$ cat config.mk
export PLATFORM = ihp-sg13g2
export DESIGN_NAME = dmem_arbiter
export DESIGN_NICKNAME = d
export VERILOG_FILES = /design/src/rtl/dmem_arbiter.sv
export SDC_FILE = /design/constraint.sdc
export NUM_CORES = 1
export LEC_CHECK = 0
export BUFFER_PORTS_ARGS = -buffer_cell sg13g2_buf_2
export CORE_MARGIN = 20
export CORE_UTILIZATION = 46
export CTS_CLUSTER_SIZE = 8
export DETAILED_ROUTE_END_ITERATION = 16
export GPL_ROUTABILITY_DRIVEN = 0
export GPL_TIMING_DRIVEN = 0
export PLACE_DENSITY_LB_ADDON = 0.1
export SLEW_MARGIN = 20
export SYNTH_ARGS = -nofsm -noshare
export SYNTH_HDL_FRONTEND = slang
export SYNTH_SLANG_ARGS = --single-unit
$ cat constraint.sdc
create_clock -name clk -period 0.93 [get_ports clk]
set_input_delay 0.186 -clock clk [delete_from_list [all_inputs] [get_ports clk]]
set_output_delay 0.186 -clock clk [all_outputs]
set_load 0.1 [all_outputs]
$ cat src/rtl/dmem_arbiter.sv
// Two-port arbiter and one-cycle access sequencer in front of the shared data memory.
// Port 0 has priority; port 1 is protected from starvation by a saturating wait counter.
module dmem_arbiter #(
  parameter int unsigned MAX_WAIT = 4,
  parameter int unsigned WAIT_W   = 3
) (
  input  logic        clk,
  input  logic        rst,
  input  logic        p0_req,
  input  logic        p0_we,
  input  logic [31:0] p0_addr,
  input  logic [31:0] p0_wdata,
  output logic        p0_ack,
  output logic [31:0] p0_rdata,
  output logic        p0_err,
  input  logic        p1_req,
  input  logic        p1_we,
  input  logic [31:0] p1_addr,
  input  logic [31:0] p1_wdata,
  output logic        p1_ack,
  output logic [31:0] p1_rdata,
  output logic        p1_err,
  output logic        mem_read,
  output logic        mem_write,
  output logic [31:0] mem_addr,
  output logic [31:0] mem_wdata,
  input  logic [31:0] mem_rdata,
  output logic        busy
);

  localparam int unsigned DW = 32;

  typedef enum logic {S_IDLE, S_ACCESS} state_t;

  state_t              r_state;
  state_t              w_state_nxt;
  logic                w_grant;
  logic                w_sel1;
  logic                w_p0_v;
  logic                w_p1_v;
  logic                w_access;
  logic                w_cnt_max;

  logic                r_owner;
  logic                r_we;
  logic                r_mis;
  logic [DW-1:0]       r_addr;
  logic [DW-1:0]       r_wdata;
  logic [WAIT_W-1:0]   r_wait_cnt;

  logic                r_p0_ack;
  logic                r_p1_ack;
  logic                r_p0_err;
  logic                r_p1_err;
  logic [DW-1:0]       r_p0_rdata;
  logic [DW-1:0]       r_p1_rdata;

  // A port being acked this cycle still holds its request; mask it to avoid a re-grant.
  assign w_p0_v    = p0_req & ~r_p0_ack;
  assign w_p1_v    = p1_req & ~r_p1_ack;
  assign w_cnt_max = (r_wait_cnt == WAIT_W'(MAX_WAIT));
  assign w_access  = (r_state == S_ACCESS);

  always_ff @(posedge clk) begin
    if (rst) r_state <= S_IDLE;
    else     r_state <= w_state_nxt;
  end

  always_comb begin
    w_state_nxt = r_state;
    w_grant     = 1'b0;
    w_sel1      = 1'b0;
    case (r_state)
      S_IDLE: begin
        if (w_p0_v | w_p1_v) begin
          w_grant     = 1'b1;
          w_sel1      = w_p1_v & (~w_p0_v | w_cnt_max);
          w_state_nxt = S_ACCESS;
        end
      end
      S_ACCESS: w_state_nxt = S_IDLE;
      default:  w_state_nxt = S_IDLE;
    endcase
  end

  // Request latch and starvation counter.
  always_ff @(posedge clk) begin
    if (rst) begin
      r_owner    <= 1'b0;
      r_we       <= 1'b0;
      r_mis      <= 1'b0;
      r_addr     <= '0;
      r_wdata    <= '0;
      r_wait_cnt <= '0;
    end else if (w_grant) begin
      r_owner <= w_sel1;
      r_we    <= w_sel1 ? p1_we    : p0_we;
      r_addr  <= w_sel1 ? p1_addr  : p0_addr;
      r_wdata <= w_sel1 ? p1_wdata : p0_wdata;
      r_mis   <= w_sel1 ? (p1_addr[1:0] != 2'b00) : (p0_addr[1:0] != 2'b00);
      if (w_sel1)
        r_wait_cnt <= '0;
      else if (w_p1_v && !w_cnt_max)
        r_wait_cnt <= r_wait_cnt + WAIT_W'(1);
    end
  end

  // Completion: one-cycle ack/err pulse to the owner, read data captured for aligned reads.
  always_ff @(posedge clk) begin
    if (rst) begin
      r_p0_ack   <= 1'b0;
      r_p1_ack   <= 1'b0;
      r_p0_err   <= 1'b0;
      r_p1_err   <= 1'b0;
      r_p0_rdata <= '0;
      r_p1_rdata <= '0;
    end else begin
      r_p0_ack <= 1'b0;
      r_p1_ack <= 1'b0;
      r_p0_err <= 1'b0;
      r_p1_err <= 1'b0;
      if (w_access) begin
        if (r_owner) begin
          r_p1_ack <= 1'b1;
          r_p1_err <= r_mis;
          if (!r_we && !r_mis) r_p1_rdata <= mem_rdata;
        end else begin
          r_p0_ack <= 1'b1;
          r_p0_err <= r_mis;
          if (!r_we && !r_mis) r_p0_rdata <= mem_rdata;
        end
      end
    end
  end

  // Strobes are gated by rst so a reset landing on ACCESS cannot commit a write.
  assign mem_read  = w_access & ~r_we & ~r_mis & ~rst;
  assign mem_write = w_access &  r_we & ~r_mis & ~rst;
  assign mem_addr  = w_access ? r_addr  : '0;
  assign mem_wdata = w_access ? r_wdata : '0;
  assign busy      = w_access;

  assign p0_ack   = r_p0_ack;
  assign p1_ack   = r_p1_ack;
  assign p0_err   = r_p0_err;
  assign p1_err   = r_p1_err;
  assign p0_rdata = r_p0_rdata;
  assign p1_rdata = r_p1_rdata;

endmodule
==> metrics, run 1 <==
outcome=stopped before the end; failing step=global routing; Stop Error=[ERROR DPL-0033] detailed placement checks failed during check placement.; synth unique cells=29; Die X=210 µm; top_reg_cell synth=dfrbpq_1; CTS Sinks=139; CTS Buffer Depth=3; Post-Syn Area=13200 µm²; post-synthesis cell count=781; pre-CTS setup slack=-1.08 ns; cts bufs inserted=49; #FFs+latches synth=139; Clock Tree Root=buf_8; dpl hpwl=30.2 mm; Mapped Avg Cell Area=17.0 µm²; std cell rows=44; end pin of the worst setup path after global-route repair=mem_wdata[9]; WEP type=top-level output; largest net degree at the start of global routing=17; Vert. Die Dim=210 µm; register area share after synthesis=0.514; YS warnings=1; initial antenna violation count=0; Initial Utilization=0.470; IO Pins=301; H-tree levels=5; I/O Buffers=299
## Yosys cell counts (all sizes together), types with 2 or more instances
master / count / share of area
nor2: 9 / 0.0058
and2: 67 / 0.046
o21ai: 68 / 0.047
inv: 5 / 0.0022
a21oi: 195 / 0.15
nor3: 5 / 0.0034
dfrbpq: 139 / 0.51
buf: 77 / 0.078
and3: 67 / 0.064
or2: 2 / 0.0014
a22oi: 2 / 0.0016
nand2: 133 / 0.073
nand2b: 3 / 0.0029
nor2b: 3 / 0.0021
## stage by stage
| stage | TNS (ns) | utilization | cells | area (µm²) | hold slack [ns] |
|---|---|---|---|---|---|
| floorplan | -26.84 | - | 919 | 15000 | 0.281 |
| global placement | -20.07 | 0.628 | 1218 | 17700 | 0.285 |
| detailed placement | -124.28 | 0.646 | 1288 | 18200 | 0.288 |
| CTS | -49.48 | 0.898 | 1431 | 25300 | 0.00128 |
## logic make-up after synthesis
group / count (synthesis) / share of synthesized area
other: 1 / 0.000548
AOI/OAI and AO/OA: 267 / 0.204
xor gates and xnor gates: 1 / 0.00110
DFF: 139 / 0.514
and+or+nand+nor: 291 / 0.200
buffers and inverters: 82 / 0.0800
## repair_timing
item                                   4_1_cts
hold buffers                                31
gates resized for setup                    566
setup endpoints to repair                  272
pin swaps                                   98
setup buffers                               56
endpoints found under the hold margin       60
==> run 2, diff against run 1 <==
--- a/config.mk
+++ b/config.mk
@@ -7,12 +7,11 @@
 export LEC_CHECK = 0
 export BUFFER_PORTS_ARGS = -buffer_cell sg13g2_buf_2
 export CORE_MARGIN = 20
-export CORE_UTILIZATION = 46
-export CTS_CLUSTER_SIZE = 8
+export CORE_UTILIZATION = 40
 export DETAILED_ROUTE_END_ITERATION = 16
 export GPL_ROUTABILITY_DRIVEN = 0
 export GPL_TIMING_DRIVEN = 0
-export PLACE_DENSITY_LB_ADDON = 0.1
+export PLACE_DENSITY_LB_ADDON = 0.15
 export SLEW_MARGIN = 20
 export SYNTH_ARGS = -nofsm -noshare
 export SYNTH_HDL_FRONTEND = slang
==> constraint.sdc (replaced) <==
create_clock -name clk -period 1.21 [get_ports clk]
set_input_delay 0.242 -clock clk [delete_from_list [all_inputs] [get_ports clk]]
set_output_delay 0.242 -clock clk [all_outputs]
set_load 0.1 [all_outputs]
==> run 2 against run 1 <==
Synthesized area unchanged. The flow now finishes, with violations (fanout limit, setup timing). Synthesized cell count unchanged.
==> metrics, run 2 <==
fin. max-slew vios=0; commonest cells in the netlist=146 x a21oi_1, 139 x dfrbpq_1, 132 x nand2_1, 68 x o21ai_1; total track usage=0.109; synth unique cells=29; post-route setup TNS=-14.32 ns; Post-Syn Area=13200 µm²; Max-slew headroom=0.904; share of layout cells above drive strength 1=0.439; first-pass GRT wire length=59.4 mm; P_leak=872 nW; total power=15.0 mW; hold path depth=3; via count=7302; placed cell areas=17600 µm²; outcome=complete, but fails checks; Yosys top cell by area=dfrbpq_1; Std-Cell Core Area=32200 µm²; DR WL Metal4=677 µm; cts bufs inserted=49; CP Depth=8; area fraction of the dominant cell type after synthesis=0.514; worst vdd rail ir drop=12.7 mV; clock slew at reported path FFs=0.03 ns; endpoints failing setup=73; Initial DRC Count=326; unrepaired setup endpoints after global routing=yes; slowest cell on the critical path=dfrbpq_2; most frequent cells in the layout=269 x buf_2, 139 x tiehi, 137 x a21oi_1; PD cells=682 nW/µm²; register area share after synthesis=0.514; Die X=222 µm; endpoints failing hold=0; fin crit share=1.21; post-synthesis cell count=781; Layout area overhead=66.0%; CTS Sinks=139; initial antenna violation count=0; max-cap violation count=0; drt drc=0; fmax=686 MHz; #FFs+latches synth=139; pins over their fanout limit=1; CTS tree=built; CP Capture Type=primary output; Die ar.=49300 µm²; Mapped Avg Cell Area=17.0 µm²; Metal3 routed WL=18.8 mm; first-pass iteration count of the detailed router=4; dpl hpwl=32.3 mm; vias per inst=5.31; worst clock skew=0.00605 ns; IO Pins=301; Diodes inserted=0; std cell rows=47; Synth area leaders=dfrbpq_1 51%, a21oi_1 10%, nand2_1 7.2%, and3_1 6.4%, a21oi_2 5.4%; min setup slack post-route=-0.249 ns; H-tree levels=5; CTS Hold Bufs=0; fin crit period=1.46 ns; WL Metal2=21.3 mm; Slew @ Worst Pin=0.240 ns; Worst R2R Path Depth=10; remaining global-route overflow=0; worst setup path class=reg2out; worst hold path class=in2reg; YS warnings=1; commonest non-fill, non-tap cell in the layout=buf_2; Critical Path Start Type=flop; Clock Tree Root=buf_8; largest net degree at the start of global routing=17; Tap Cells=0; top-count cell post-synth=a21oi_1; Largest stage delay, worst path=0.19 ns; failing checks=fanout limit, setup timing; CTS Buffer Depth=3; arrival time at the worst endpoint=1.22 ns; final instance area=22000 µm²; worst-skew pair later-pin latency=0.37 ns; top_reg_cell synth=dfrbpq_1; Routed WL=40.7 mm; DR WL/cell=29.6 µm; I/O Buffers=299; vias in the first global route=8000; pre-CTS setup slack=-0.798 ns; family with the most delay on the worst path=buffers and inverters; Initial Utilization=0.411; Net count, final=1530; most used cell, CP=buf_8; CP Max Fanout=8; critical path buffer and inverter count=7; WP data required=0.97 ns; CP Cell Sequence=buf_8 -> buf_16 -> buf_16 -> buf_16 -> buf_8 -> buf_8 -> and2_2 -> buf_8; Final ANT Viol Nets=0; Vert. Die Dim=222 µm
run 2: cell counts after synthesis:
No cell type changed its count.
run 2: final timing paths:
path | start | end | slack (ns)
min | mem_rdata[7] | p0_rdata[7]$_SDFFE_PP0P_ | 0.05
max | busy$_SDFF_PP0_ | mem_wdata[8] | -0.25
max reg2reg | busy$_SDFF_PP0_ | r_addr[23]$_SDFFE_PP0P_ | -0.03
min reg2reg | p0_rdata[7]$_SDFFE_PP0P_ | p0_rdata[7]$_SDFFE_PP0P_ | 0.29
run 2: where the power goes:
part	internal [mW]	switching, mW
clock network	3.95	1.71
registers	6.61	0.102
logic	1.16	1.46
run 2: logic make-up (layout without fill, tap and decap cells):
kind of cell	count (synthesis)	in the layout	share of synthesized area
other	1	139	0.000548
buffers and inverters	82	537	0.0800
AO/OA/AOI/OAI	267	267	0.204
AND/OR/NAND/NOR	291	291	0.200
flip-flops	139	139	0.514
XOR/XNOR	1	1	0.00110
run 2: cell type report:
type                            instances  area [µm²]
Fill cell                            1555       10200
Sequential cell                       139        6820
Timing Repair Buffer                  397        5730
Multi-Input combinational cell        559        5540
Clock buffer                           50        1510
Buffer                                 74        1290
Tie cell                              139        1010
Clock inverter                         11        59.9
Inverter                                5        29.0
run 2: per-stage QoR:
stage / hold WS, ns / instances / util
2_1_floorplan: 0.281 / 919 / -
3_3_place_gp: 0.285 / 1218 / 0.531
3_5_place_dp: 0.286 / 1288 / 0.546
4_1_cts: 0.0165 / 1367 / 0.668
5_1_grt: 0.0232 / 1374 / 0.682
6_report: 0.0474 / 1374 / 0.682
run 2: what timing repair did:
item,4_1_cts,5_1_grt
setup buffers,19,9
endpoints found under the setup margin,165,180
resized for setup,278,61
pin swaps,20,10
run 2: routing by layer:
layer / up-vias / track usage / share of wire
Metal5: - / 0 / 0
Metal4: 0 / 0.00306 / 0.017
Metal3: 102 / 0.180 / 0.46
Metal2: 3372 / 0.260 / 0.52
Metal1: 3828 / - / -
run 2: worst min-delay path, delay by kind of cell:
kind	cells	cell delay [ns]
AO/OA/AOI/OAI	1	0.05
buffers and inverters	1	0.06
AND/OR/NAND/NOR	1	0.03
Power figures use the tool's default switching activity.
